**src/rtl/noc_output_arbiter_pkg.sv**
```systemverilog
// Shared NoC flit types, arbiter state encoding and the round-robin pick helper.
package noc_output_arbiter_pkg;

    localparam int N_PORTS    = 5;
    localparam int PORT_IDX_W = $clog2(N_PORTS);
    localparam int TAIL_LEN_W = 4;
    localparam int DEST_W     = 4;
    localparam int PAYLOAD_W  = 16;

    typedef enum logic [1:0] {
        FLIT_HEADER = 2'd0,
        FLIT_BODY   = 2'd1,
        FLIT_TAIL   = 2'd2
    } flit_type_e;

    typedef struct packed {
        logic [TAIL_LEN_W-1:0] tail_length;
        logic [DEST_W-1:0]     dest;
    } flit_hdr_info_t;

    typedef struct packed {
        flit_type_e             ftype;
        flit_hdr_info_t         hdr_info;
        logic [PAYLOAD_W-1:0]   payload;
    } flit_t;

    typedef enum logic [0:0] {
        ARB_IDLE   = 1'b0,
        ARB_LOCKED = 1'b1
    } arb_state_e;

    // First requester at or above ptr, wrapping past the last port.
    function automatic logic [PORT_IDX_W-1:0] rr_pick(input logic [N_PORTS-1:0]    req,
                                                      input logic [PORT_IDX_W-1:0] ptr);
        logic [PORT_IDX_W-1:0] win;
        logic [PORT_IDX_W:0]   sum;
        logic                  found;
        win   = '0;
        found = 1'b0;
        for (int k = 0; k < N_PORTS; k++) begin
            sum = {1'b0, ptr} + (PORT_IDX_W+1)'(k);
            if (sum >= (PORT_IDX_W+1)'(N_PORTS)) begin
                sum = sum - (PORT_IDX_W+1)'(N_PORTS);
            end else begin
                sum = sum;
            end
            if (!found && req[sum[PORT_IDX_W-1:0]]) begin
                found = 1'b1;
                win   = sum[PORT_IDX_W-1:0];
            end else begin
                found = found;
            end
        end
        return win;
    endfunction

endpackage

```
**src/rtl/noc_output_arbiter_rr_arbiter.sv**
```systemverilog
// Round-robin picker: request vector plus pointer gives winner index and any-valid.
module rr_arbiter #(
    parameter int N_IN  = 5,
    parameter int IDX_W = $clog2(N_IN)
) (
    input  logic [N_IN-1:0]  req,
    input  logic [IDX_W-1:0] ptr,
    output logic [IDX_W-1:0] grant_idx,
    output logic             any_valid
);

    // Upward search from ptr with wrap; the first hit wins.
    always_comb begin
        logic [IDX_W:0] sum;
        sum       = '0;
        grant_idx = '0;
        any_valid = 1'b0;
        for (int k = 0; k < N_IN; k++) begin
            sum = {1'b0, ptr} + (IDX_W+1)'(k);
            if (sum >= (IDX_W+1)'(N_IN)) begin
                sum = sum - (IDX_W+1)'(N_IN);
            end else begin
                sum = sum;
            end
            if (!any_valid && req[sum[IDX_W-1:0]]) begin
                any_valid = 1'b1;
                grant_idx = sum[IDX_W-1:0];
            end else begin
                any_valid = any_valid;
            end
        end
    end

endmodule

```
**src/rtl/noc_output_arbiter.sv**
```systemverilog
// Wormhole output arbiter: round-robin over header flits, link locked until packet end.
// Optional protocol checker with sticky err output is enabled by NOC_ARB_CHECK_EN.
module noc_output_arbiter
    import noc_output_arbiter_pkg::*;
#(
    parameter int N_IN  = N_PORTS,
    parameter int IDX_W = $clog2(N_IN)
) (
    input  logic             clk,
    input  logic             rst,
    input  logic [N_IN-1:0]  in_valid,
    input  flit_t            in_flit [N_IN],
    output logic [N_IN-1:0]  in_ready,
    output logic             out_valid,
    output flit_t            out_flit,
    input  logic             out_ready,
    output logic             busy,
    output logic [IDX_W-1:0] grant_idx
`ifdef NOC_ARB_CHECK_EN
    ,
    output logic             err
`endif
);

    arb_state_e            state_r, state_n;
    logic [IDX_W-1:0]      rr_ptr_r, rr_ptr_n, grant_idx_r, grant_idx_n, winner_s;
    logic [TAIL_LEN_W-1:0] rem_cnt_r, rem_cnt_n;
    logic                  hdr_done_r, hdr_done_n;
    logic                  any_cand_s, sel_valid_s, sel_is_hdr_s, xfer_s;
    logic [N_IN-1:0]       cand_s;
    flit_t                 sel_flit_s;

    for (genvar g = 0; g < N_IN; g++) begin : g_port
        assign cand_s[g]   = in_valid[g] && (in_flit[g].ftype == FLIT_HEADER);
        assign in_ready[g] = busy && out_ready && (grant_idx_r == IDX_W'(g));
    end

    rr_arbiter #(.N_IN(N_IN), .IDX_W(IDX_W)) u_rr (
        .req       (cand_s),
        .ptr       (rr_ptr_r),
        .grant_idx (winner_s),
        .any_valid (any_cand_s)
    );

    assign busy         = (state_r == ARB_LOCKED);
    assign grant_idx    = grant_idx_r;
    assign sel_flit_s   = in_flit[grant_idx_r];
    assign sel_valid_s  = in_valid[grant_idx_r];
    assign sel_is_hdr_s = (sel_flit_s.ftype == FLIT_HEADER);
    assign out_valid    = busy && sel_valid_s;
    assign out_flit     = busy ? sel_flit_s : '0;
    assign xfer_s       = out_valid && out_ready;

    // Arbitration in IDLE, packet length tracking and release in LOCKED.
    always_comb begin
        state_n     = state_r;
        rr_ptr_n    = rr_ptr_r;
        grant_idx_n = grant_idx_r;
        rem_cnt_n   = rem_cnt_r;
        hdr_done_n  = hdr_done_r;
        case (state_r)
            ARB_IDLE: begin
                if (any_cand_s) begin
                    grant_idx_n = winner_s;
                    rr_ptr_n    = (winner_s == IDX_W'(N_IN-1)) ? '0 : winner_s + IDX_W'(1);
                    hdr_done_n  = 1'b0;
                    state_n     = ARB_LOCKED;
                end else begin
                    state_n = ARB_IDLE;
                end
            end
            ARB_LOCKED: begin
                if (xfer_s && sel_is_hdr_s) begin
                    rem_cnt_n  = sel_flit_s.hdr_info.tail_length;
                    hdr_done_n = 1'b1;
                    if (sel_flit_s.hdr_info.tail_length == TAIL_LEN_W'(0)) begin
                        state_n = ARB_IDLE;
                    end else begin
                        state_n = ARB_LOCKED;
                    end
                end else if (xfer_s) begin
                    // Release at 1 so the counter never wraps below zero.
                    if (rem_cnt_r == TAIL_LEN_W'(1)) begin
                        rem_cnt_n = '0;
                        state_n   = ARB_IDLE;
                    end else if (rem_cnt_r != TAIL_LEN_W'(0)) begin
                        rem_cnt_n = rem_cnt_r - TAIL_LEN_W'(1);
                    end else begin
                        rem_cnt_n = rem_cnt_r;
                    end
                end else begin
                    state_n = ARB_LOCKED;
                end
            end
            default: begin
                state_n = ARB_IDLE;
            end
        endcase
    end

    // Arbiter state registers.
    always_ff @(posedge clk or posedge rst) begin
        if (rst) begin
            state_r     <= ARB_IDLE;
            rr_ptr_r    <= '0;
            grant_idx_r <= '0;
            rem_cnt_r   <= '0;
            hdr_done_r  <= 1'b0;
        end else begin
            state_r     <= state_n;
            rr_ptr_r    <= rr_ptr_n;
            grant_idx_r <= grant_idx_n;
            rem_cnt_r   <= rem_cnt_n;
            hdr_done_r  <= hdr_done_n;
        end
    end

`ifdef NOC_ARB_CHECK_EN
    logic [N_IN-1:0] non_hdr_s;
    logic            err_r, err_set_s;

    for (genvar g = 0; g < N_IN; g++) begin : g_chk
        assign non_hdr_s[g] = in_valid[g] && (in_flit[g].ftype != FLIT_HEADER);
    end

    assign err_set_s = ((state_r == ARB_IDLE) && (|non_hdr_s)) ||
                       ((state_r == ARB_LOCKED) && hdr_done_r && xfer_s && sel_is_hdr_s);
    assign err = err_r;

    // Sticky protocol error flag.
    always_ff @(posedge clk or posedge rst) begin
        if (rst) begin
            err_r <= 1'b0;
        end else if (err_set_s) begin
            err_r <= 1'b1;
            $display("noc_output_arbiter: flit order violation, state=%0d", state_r);
        end else begin
            err_r <= err_r;
        end
    end
`endif

endmodule

```
**config.mk**
```make
export PLATFORM = asap7
export DESIGN_NAME = noc_output_arbiter
export DESIGN_NICKNAME = d
export VERILOG_FILES = /design/src/rtl/noc_output_arbiter_pkg.sv /design/src/rtl/noc_output_arbiter_rr_arbiter.sv /design/src/rtl/noc_output_arbiter.sv
export SDC_FILE = /design/constraint.sdc
export NUM_CORES = 1
export LEC_CHECK = 0
export ABC_CLOCK_PERIOD_IN_PS = 460
export BUFFER_PORTS_ARGS = -buffer_cell BUFx2_ASAP7_75t_R
export CORE_MARGIN = 2
export CORE_UTILIZATION = 37
export CORNER = TC
export DETAILED_ROUTE_END_ITERATION = 8
export PLACE_DENSITY = 0.66
export SYNTH_ARGS = -nofsm -noshare
export SYNTH_HDL_FRONTEND = slang
export SYNTH_SLANG_ARGS = --single-unit
```
**constraint.sdc**
```tcl
# times in ps, capacitances in fF
create_clock -name clk -period 460 [get_ports clk]
set_input_delay 46 -clock clk [delete_from_list [all_inputs] [get_ports clk]]
set_output_delay 46 -clock clk [all_outputs]
set_load 2 [all_outputs]
```
==> results of run 1 <==
-- registers in the layout, summed over array words and instances (netlist names) --
signal and cells:
rr_ptr_r 3, rem_cnt_r 4, busy 1, grant_idx 3
-- area by class of cell --
class | count | area, um2
repair buffers | 186 | 13.9
tie cells | 11 | 0.481
flip-flops and latches | 11 | 4.17
multi-input cells | 371 | 37.8
inverters | 61 | 2.76
fillers | 727 | 63.0
clock buffers | 4 | 0.510
well taps | 82 | 2.39
-- through the flow --
| step | instances | utilization |
|---|---|---|
| CTS | 726 | 0.496 |
| floorplan | 492 | - |
| global placement | 722 | 0.492 |
| global route | 726 | 0.496 |
| finish | 726 | 0.496 |
| detailed placement | 722 | 0.492 |
-- final timing paths --
check / slack [ps] / from / end
max reg2reg: 34 / rr_ptr_r[0] / rr_ptr_r[0]
min in group clk: 41 / in_flit[22] / rem_cnt_r[2]
max in group asynchronous: 421 / rst / rem_cnt_r[2]
min reg2reg: 82 / rem_cnt_r[3] / rem_cnt_r[3]
max: 34 / rr_ptr_r[0] / rr_ptr_r[0]
min: 17 / rst / rr_ptr_r[0]
-- Yosys cell counts --
cell | number | share of area
AND2x2 | 71 | 0.13
AND2x4 | 1 | 0.0030
AND3x1 | 17 | 0.031
AND4x1 | 7 | 0.015
AND5x1 | 1 | 0.0024
AO211x2 | 3 | 0.015
AO21x1 | 46 | 0.084
AO221x1 | 6 | 0.018
AO22x1 | 3 | 0.0082
AO31x2 | 2 | 0.0098
AO32x1 | 26 | 0.063
AOI211x1 | 3 | 0.011
AOI21x1 | 14 | 0.034
AOI221x1 | 2 | 0.0085
AOI22x1 | 1 | 0.0030
BUFx2 | 33 | 0.050
BUFx3 | 1 | 0.0018
BUFx6f | 4 | 0.012
DFFASRHQNx1 | 11 | 0.087
INVx1 | 57 | 0.052
INVx2 | 3 | 0.0037
INVx4 | 1 | 0.0018
NAND2x1 | 41 | 0.075
NAND3x1 | 1 | 0.0034
NOR2x1 | 16 | 0.029
NOR3x1 | 1 | 0.0034
OA211x2 | 35 | 0.085
OA21x2 | 13 | 0.028
OA31x2 | 2 | 0.0091
OA33x2 | 1 | 0.0030
OAI21x1 | 5 | 0.012
OAI22x1 | 1 | 0.0030
OR2x2 | 27 | 0.049
OR3x1 | 13 | 0.024
OR4x1 | 9 | 0.019
TIEHIx1 | 1 | 0.00091
XNOR2x2 | 2 | 0.0067
XOR2x2 | 1 | 0.0034
-- per-layer routing --
layer  vias to the layer above  track usage  wire, um
M3                         431        0.141       679
M1                        2009            -         -
M4                         147       0.0356       216
M2                        2629        0.162       512
M5                           0       0.0586       247
M7                           -            0         0
M6                           0            0         0
-- kinds of logic after synthesis --
logic type | Yosys count
AND/OR/NAND/NOR | 205
AO/OA/AOI/OAI | 163
buffers and inverters | 99
flip-flops | 11
XOR/XNOR | 3
other | 1
-- power by group through the flow --
stage               registers, W  clock network [W]  logic, W
floorplan              0.0000615                  0  0.000755
global placement       0.0000641                  0  0.000873
detailed placement     0.0000643                  0  0.000879
CTS                    0.0000638          0.0000312  0.000881
global route           0.0000649          0.0000323  0.000924
finish                 0.0000638          0.0000312  0.000880
-- critical path: cells and delay by family, from the launching register on --
| family | cells | cell delay [ps] |
|---|---|---|
| AND/OR/NAND/NOR | 2 | 74 |
| AO/OA/AOI/OAI | 7 | 215 |
| buffers and inverters | 1 | 36 |
| flip-flops | 1 | 76 |
-- layout by cell type (no fill, tap or decap), types with 2 or more instances in the layout --
master,netlist,final
BUFx6f,4,2
OA211x2,35,35
AND3x1,17,17
AO32x1,26,26
XNOR2x2,2,2
AND2x2,71,71
AO211x2,3,3
AO22x1,3,3
INVx1,57,57
NOR2x1,16,16
OR2x2,27,27
BUFx4,0,3
OAI21x1,5,5
AOI21x1,14,14
AO21x1,46,46
OA31x2,2,2
AO31x2,2,2
TIEHIx1,1,11
NAND2x1,41,41
BUFx2,33,173
AO221x1,6,6
BUFx3,1,11
OA21x2,13,13
OR4x1,9,9
AOI221x1,2,2
AOI211x1,3,3
OR3x1,13,13
DFFASRHQNx1,11,11
AND4x1,7,7
INVx2,3,3
==> summary.txt, run 1 <==
Place
  – Setup WS pre-CTS: 35.2 ps
  – RD Place Congestion: 0.576
  – Placed Instance Area: 61.5 um2
  – PortBufs: 173
  – DP Wirelength: 1420 um

Clocking
  – Setup bufs post-CTS: 0
  – Clock insertion delay at the later pin of the skew report: 49 ps
  – Clk buf depth: 2
  – CTS tree: built
  – Inserted Clock Buffers: 3
  – CTS sink cnt: 11
  – Root Driver: BUFx4
  – H-tree depth: 1
  – Post_cts resized: 0
  – CTS Hold Bufs: 0
  – Worst-path clk slew: 17 ps

Logic synthesis
  – Ys Warns: 1
  – Seq/Total Area, Yosys: 0.0871
  – Fraction of synthesized cell area in xor and xnor cells: 0.0101
  – Simple-Gate Fraction of Synth Area: 0.385
  – Cells after Synth: 482
  – Mean Syn Cell Area: 0.0993 um2
  – Complex-gate fraction of the synthesized area: 0.395
  – Largest family of logic cells by synthesized area: compound AO/OA/AOI/OAI gates
  – Mapped Area: 47.9 um2
  – Yosys cell types: 38
  – Adder-cell share of the synthesized area: 0
  – Yosys reg bits: 11

Critical path
  – CP Class: flop to flop
  – Arrival time worst endpoint: 458 ps
  – Worst setup EP type: flop
  – CP max stage cell: DFFASRHQNx1
  – Crit start category: flop
  – Cells along the critical path: BUFx6f > AND2x2 > OA21x2 > OA31x2 > OA31x2 > OA21x2 > OA211x2 > AO32x1 > OR4x1 > OAI22x1
  – Crit path max fanout: 23
  – Max stage delay on crit path: 76 ps
  – Required time worst endpoint: 492 ps
  – R2R depth: 10

Timing
  – Unrepaired setup endpoints after global routing: no
  – Rel. slew slack: 0.637
  – Final setup fails: 0
  – Worst setup margin: 33.8 ps
  – Post-route setup TNS: 0 ps
  – Crit path time final: 426 ps
  – Fmax: 2350 MHz
  – Final period util: 0.927
  – Slew Limit Fails: 0
  – Worst Hold Slack: 16.9 ps
  – Final Skew: 2.22 ps
  – Least-Margin Pin Slew: 116 ps
  – Final hold violations: 0

Power
  – Cell-internal power: 0.000496 W
  – Lkg Pwr: 50.5 nW
  – Worst IR drop on VDD: 0.00724 V
  – Pwr/cell area: 15700 mW/mm2
  – Combinational share of power: 0.903
  – Clock share of power: 0.032
  – Sw Pwr: 0.000479 W
  – Total Power: 0.000975 W
  – Sequential share of power: 0.065
  – Switch share: 0.491

Status
  – Status: finished clean

Routing
  – DRT Wirelength: 1660 um
  – Routed vias: 5216
  – DRT Pass-1 Iters: 2
  – Initial DRC count: 165
  – Drt drc: 0
  – Avg WL per Cell: 2.28 um
  – Routed Antenna Nets: 0
  – DR vias/cell: 7.18

Global routing
  – Global route total overflow: 0
  – Largest net degree at the start of global routing: 34
  – First-pass GRT wire length: 2450 um
  – Vias in the first global route: 4800
  – Total GRT Usage: 0.0802

Die
  – Die ar.: 236 um2
  – Chip width: 15.4 um
  – Vert. Die Dim: 15.4 um
  – CORE AREA: 125 um2
  – Initial Utilization: 0.383
  – # IOs: 174
  – Row count: 41

Final layout
  – NumNets Final: 783
  – Area grow syn2layout: 29.5%
  – ANT cells: 0
  – Share of layout cells above drive strength 1: 0.547
  – Final instance area: 62.0 um2

Flow run
  – Max-cap violation count: 0

Min path
  – Worst min-delay path category: input pin to asynchronous set/reset pin
Power figures use the tool's default switching activity.
==> run 2, diff against run 1 <==
--- a/config.mk
+++ b/config.mk
@@ -11,6 +11,7 @@
 export CORE_UTILIZATION = 37
 export CORNER = TC
 export DETAILED_ROUTE_END_ITERATION = 8
+export MAX_ROUTING_LAYER = M5
 export PLACE_DENSITY = 0.66
 export SYNTH_ARGS = -nofsm -noshare
 export SYNTH_HDL_FRONTEND = slang
==> run 2 against run 1 <==
Net effect:
- maximum frequency decreased by 0.80%
- sequential share of layout area is the same
- worst hold slack improved by 1.1 ps
- clock power about the same
- non-clock buffer count unchanged
- design area stayed put
- die area unchanged
- final cell count unchanged
==> summary.txt, run 2 (synthesis gave the netlist of run 1 again) <==
Status
  – Status: finished clean

Clocking
  – CTS sink cnt: 11 (unchanged)
  – CTS Hold Bufs: 0 (unchanged)
  – Post_cts resized: 0 (unchanged)
  – Inserted Clock Buffers: 3 (unchanged)
  – Root Driver: BUFx4
  – H-tree depth: 1 (unchanged)
  – Setup bufs post-CTS: 0 (unchanged)
  – CTS tree: built
  – Clock insertion delay at the later pin of the skew report: 49 ps (about the same)
  – Clk buf depth: 2 (unchanged)
  – Worst-path clk slew: 18 ps (about the same)

Routing
  – DRT Pass-1 Iters: 4 (+2)
  – Avg WL per Cell: 2.30 um (+0.85%)
  – DRT Wirelength: 1670 um (+0.85%)
  – Drt drc: 0 (unchanged)
  – Routed Antenna Nets: 0 (unchanged)
  – DR vias/cell: 7.09 (-1.3%)
  – Initial DRC count: 191 (+16%)
  – Routed vias: 5147 (-1.3%)

Critical path
  – Arrival time worst endpoint: 461 ps (+4 ps)
  – Required time worst endpoint: 492 ps (about the same)
  – Crit path max fanout: 23 (unchanged)
  – Worst setup EP type: flop
  – Crit start category: flop
  – CP Class: flop to flop

Timing
  – Rel. slew slack: 0.634 (-0.00380)
  – Final setup fails: 0 (unchanged)
  – Least-Margin Pin Slew: 117 ps (+1.22 ps)
  – Slew Limit Fails: 0 (unchanged)
  – Final hold violations: 0 (unchanged)
  – Final period util: 0.934 (+0.00744)
  – Worst setup margin: 30.3 ps (-3.42 ps)
  – Fmax: 2330 MHz (-0.80%)
  – Unrepaired setup endpoints after global routing: no
  – Post-route setup TNS: 0 ps (unchanged)
  – Crit path time final: 430 ps (+3.42 ps)
  – Final Skew: 2.67 ps (+0.453 ps)

Final layout
  – Share of layout cells above drive strength 1: 0.547 (unchanged)
  – Most frequent cells in the layout: 173 x BUFx2, 71 x AND2x2, 57 x INVx1, 46 x AO21x1, 41 x NAND2x1
  – ANT cells: 0 (unchanged)
  – Biggest register: rem_cnt_r
  – Cell Count, Final, Fillers Out: 726 (unchanged)
  – Commonest non-fill, non-tap cell in the layout: BUFx2
  – NumNets Final: 783 (unchanged)
  – Area grow syn2layout: 29.5% (unchanged)
  – Max reg flops: 4 (unchanged)

Global routing
  – First-pass GRT wire length: 2410 um (-1.6%)
  – Largest net degree at the start of global routing: 34 (unchanged)
  – Global route total overflow: 0 (unchanged)
  – Total GRT Usage: 0.104 (+0.0236)
  – Vias in the first global route: 4787 (-0.27%)

Die
  – Die ar.: 236 um2 (unchanged)
  – Row count: 41 (unchanged)
  – CORE AREA: 125 um2 (unchanged)
  – Chip width: 15.4 um (unchanged)
  – Vert. Die Dim: 15.4 um (unchanged)
  – Initial Utilization: 0.383 (unchanged)
  – # IOs: 174 (unchanged)

Place
  – DP Wirelength: 1410 um (-0.25%)
  – Placed cell count: 722 (unchanged)
  – PortBufs: 173 (unchanged)
  – Setup WS pre-CTS: 33.5 ps (-1.78 ps)
  – RD Place Congestion: 0.648 (+13%)

Flow run
  – Max-cap violation count: 0 (unchanged)

Power
  – Pwr/cell area: 15800 mW/mm2 (+0.20%)
  – Worst IR drop on VDD: 0.00691 V (-4.6%)
  – Lkg Pwr: 50.5 nW (unchanged)

Min path
  – Worst min-delay path category: input pin to asynchronous set/reset pin
## run 2: worst max-delay path: stages (launching register included)
cell and delay (ps):
DFFASRHQNx1 76, BUFx6f 37, AND2x2 31, OA21x2 18, OA31x2 25, OA31x2 37
OA21x2 40, OA211x2 47, AO32x1 32, OR4x1 45, OAI22x1 18
## run 2: through the flow
stage / instance area, um2 / total power [W] / hold slack, ps / util
2_1_floorplan: 48.3 / 0.000816 / 47.6 / -
3_3_place_gp: 61.5 / 0.000937 / 71.5 / 0.492
3_5_place_dp: 61.5 / 0.000943 / 72.5 / 0.492
4_1_cts: 62.0 / 0.000976 / 18.6 / 0.496
5_1_grt: 62.0 / 0.00102 / 20.2 / 0.496
6_report: 62.0 / 0.000977 / 17.9 / 0.496
## run 2: path summary, 6_finish.rpt
kind                              startpoint            to  slack (ps)  cells after the start
worst max-delay path             rr_ptr_r[0]   rr_ptr_r[0]          30                     10
max in group asynchronous                rst  rem_cnt_r[1]         421                      2
worst max register to register   rr_ptr_r[0]   rr_ptr_r[0]          30                     10
min in group clk                 in_flit[22]  rem_cnt_r[2]          42                      4
worst min-delay path                     rst   rr_ptr_r[0]          18                      2
worst min register to register  rem_cnt_r[3]  rem_cnt_r[3]          82                      2
## run 2: layout make-up
type                    instances  area (um2)
fillers                       742        63.0
multi-input cells             371        37.8
repair buffers                186        13.9
flip-flops and latches         11        4.17
inverters                      61        2.76
well taps                      82        2.39
clock buffers                   4       0.510
tie cells                      11       0.481
## run 2: power breakdown
part            total, W  internal, W  leakage, nW  switching (W)
clock          0.0000314    0.0000208        0.665      0.0000106
combinational   0.000882     0.000428         48.0       0.000453
sequential     0.0000640    0.0000470         1.89      0.0000170
## run 2: metal layers
metal  part of all wire  wire length, um  up-vias  track usage
M7                    0                0        -            -
M4                 0.11              178      149       0.0286
M2                 0.33              549     2581        0.160
M3                 0.41              693      408        0.145
M1                    -                -     2009            -
M6                    0                0        0            -
M5                 0.15              248        0       0.0597
==> run 3, diff against run 2 <==
--- a/config.mk
+++ b/config.mk
@@ -7,12 +7,14 @@
 export LEC_CHECK = 0
 export ABC_CLOCK_PERIOD_IN_PS = 460
 export BUFFER_PORTS_ARGS = -buffer_cell BUFx2_ASAP7_75t_R
+export CELL_PAD_IN_SITES_DETAIL_PLACEMENT = 0
+export CELL_PAD_IN_SITES_GLOBAL_PLACEMENT = 1
 export CORE_MARGIN = 2
-export CORE_UTILIZATION = 37
+export CORE_UTILIZATION = 35
 export CORNER = TC
 export DETAILED_ROUTE_END_ITERATION = 8
 export MAX_ROUTING_LAYER = M5
-export PLACE_DENSITY = 0.66
+export PLACE_DENSITY_LB_ADDON = 0.1
 export SYNTH_ARGS = -nofsm -noshare
 export SYNTH_HDL_FRONTEND = slang
 export SYNTH_SLANG_ARGS = --single-unit
==> run 3 against run 2 <==
Net effect:
- count of clock-buffer cells in the layout is the same
- critical path depth shrank 1
- register-to-register slack lost 12 ps
- sequential power grew 4.1%
- routed wire length grew 2.3%
- setup slack lost 12 ps
- utilization shrank 2.6 points
- clock power shrank 2%
- via count shrank 2.7%
- non-clock buffer count shrank 1
- maximum frequency shrank 2.8%
- combinational power shrank 0.5%
- critical endpoint unchanged
- largest power group unchanged
- highest routed layer unchanged
==> summary.txt, run 3 (synthesis gave the netlist of run 1 again) <==
Status
  – Status: finished clean

Die
  – Vert. Die Dim: 15.7 um (+2.1%)
  – # IOs: 174 (unchanged)
  – Die ar.: 246 um2 (+4.2%)
  – Chip width: 15.7 um (+2.1%)
  – Initial Utilization: 0.363 (-0.0196)
  – Row count: 42 (+2.4%)
  – CORE AREA: 132 um2 (+5.4%)

Routing
  – Drt drc: 0 (unchanged)
  – M3 wire len: 634 um (-8.5%)
  – Initial DRC count: 172 (-9.9%)
  – M2 WL: 618 um (+13%)
  – Routed length on M4: 235 um (+32%)
  – DR vias/cell: 6.89 (-2.8%)
  – DRT Wirelength: 1710 um (+2.3%)
  – Routed Antenna Nets: 0 (unchanged)
  – DRT Pass-1 Iters: 3 (-1)
  – Avg WL per Cell: 2.35 um (+2.2%)
  – Routed vias: 5008 (-2.7%)

Timing
  – Final setup fails: 0 (unchanged)
  – Worst Hold Slack: 16.8 ps (-1.11 ps)
  – Unrepaired setup endpoints after global routing: no
  – Rel. slew slack: 0.528 (-0.105)
  – Least-Margin Pin Slew: 151 ps (+33.6 ps)
  – Fmax: 2260 MHz (-2.8%)
  – Post-route setup TNS: 0 ps (unchanged)
  – Final hold violations: 0 (unchanged)
  – Final period util: 0.961 (+0.0267)
  – Crit path time final: 442 ps (+12.3 ps)
  – Final Skew: 2.82 ps (+0.146 ps)
  – Slew Limit Fails: 0 (unchanged)

Clocking
  – Root Driver: BUFx4
  – Setup bufs post-CTS: 0 (unchanged)
  – Post_cts resized: 0 (unchanged)
  – Inserted Clock Buffers: 3 (unchanged)
  – CTS tree: built
  – CTS sink cnt: 11 (unchanged)
  – Worst-path clk slew: 17 ps (about the same)
  – Clock insertion delay at the later pin of the skew report: 49 ps (about the same)
  – H-tree depth: 1 (unchanged)
  – Clk buf depth: 2 (unchanged)
  – CTS Hold Bufs: 0 (unchanged)

Global routing
  – First-pass GRT wire length: 2530 um (+5.0%)
  – Total GRT Usage: 0.104 (about the same)
  – Largest net degree at the start of global routing: 43 (+26%)
  – Vias in the first global route: 4737 (-1.0%)
  – Global route total overflow: 0 (unchanged)

Critical path
  – Reg2reg start: rr_ptr_r[0]
  – Crit path max fanout: 16 (-30%)
  – Arrival time worst endpoint: 474 ps (+12 ps)
  – Crit path launch: rr_ptr_r[0]
  – Required time worst endpoint: 492 ps (about the same)
  – Crit start category: flop
  – CP Class: flop to flop
  – R2R depth: 9 (-1)
  – FF-to-FF setup slack: 18 ps (-12 ps)
  – Worst setup EP type: flop

Final layout
  – Share of layout cells above drive strength 1: 0.546 (-0.000705)
  – Biggest register: rem_cnt_r
  – Area grow syn2layout: 29.3%
  – Most frequent cells in the layout: 173 x BUFx2, 71 x AND2x2, 57 x INVx1, 46 x AO21x1, 41 x NAND2x1
  – Fillers: 788 (+6.2%)
  – Commonest non-fill, non-tap cell in the layout: BUFx2
  – NumNets Final: 782 (-0.13%)
  – Max reg flops: 4 (unchanged)
  – ANT cells: 0 (unchanged)

Flow run
  – Max-cap violation count: 0 (unchanged)

Power
  – Pwr/cell area: 15800 mW/mm2 (about the same)
  – Lkg Pwr: 50.3 nW (-0.48%)
  – Worst IR drop on VDD: 0.00317 V (-54%)

Min path
  – Worst min-delay path category: input pin to asynchronous set/reset pin

Place
  – RD Place Congestion: 0.673 (+3.9%)
  – DP Wirelength: 1440 um (+1.8%)
  – PortBufs: 173 (unchanged)
## run 3: cell types whose count changed in the layout (fill, tap and decap cells not counted)
cell,change
BUFx6f,-1
## run 3: metrics by stage
step | instances | setup WS, ps | power [W] | instance area, um2 | utilization
floorplan | 492 | 59.6 | 0.000816 | 48.3 | -
global placement | 723 | 26.5 | 0.000941 | 61.4 | 0.466
detailed placement | 723 | 21.1 | 0.000944 | 61.4 | 0.466
CTS | 727 | 23.9 | 0.000977 | 61.9 | 0.470
global route | 727 | 8.75 | 0.00102 | 61.9 | 0.470
finish | 727 | 18.1 | 0.000976 | 61.9 | 0.470
## run 3: power breakdown
part	leakage [nW]	total (W)	switching [W]	internal (W)
Sequential	1.89	0.0000666	0.0000196	0.0000470
Combinational	47.7	0.000878	0.000452	0.000427
Clock	0.665	0.0000308	0.0000100	0.0000208
Total	50.3	0.000976	0.000481	0.000494
## run 3: worst paths after layout
kind,end
worst max-delay path,rr_ptr_r[0]
worst min-delay path,rem_cnt_r[3]
worst max register to register,rr_ptr_r[0]
worst min register to register,rem_cnt_r[3]
max in group asynchronous,rem_cnt_r[1]
min in group clk,rem_cnt_r[3]
## run 3: area by class of cell
type	instances	area [um2]	share of cell area
timing repair buffer	185	13.7	0.222
clock buffer	4	0.510	0.00824
tie	11	0.481	0.00777
sequential	11	4.17	0.0674
tap	84	2.45	0.0396
inverter	61	2.76	0.0445
multi-input combinational	371	37.8	0.611
## run 3: worst max-delay path, stage by stage (launching register included)
cell         delay, ps
DFFASRHQNx1         95
INVx4               38
AND2x2              42
OA211x2             35
AOI211x1            18
OA21x2              49
OA211x2             48
AO32x1              32
OR4x1               44
OAI22x1             18
## run 3: metal layers
layer / part of all wire / global-route usage / vias up
M1: - / - / 2007
M2: 0.36 / 0.169 / 2530
M3: 0.37 / 0.130 / 346
M4: 0.14 / 0.0448 / 125
M5: 0.13 / 0.0524 / 0
M6: 0 / - / 0
M7: 0 / - / -
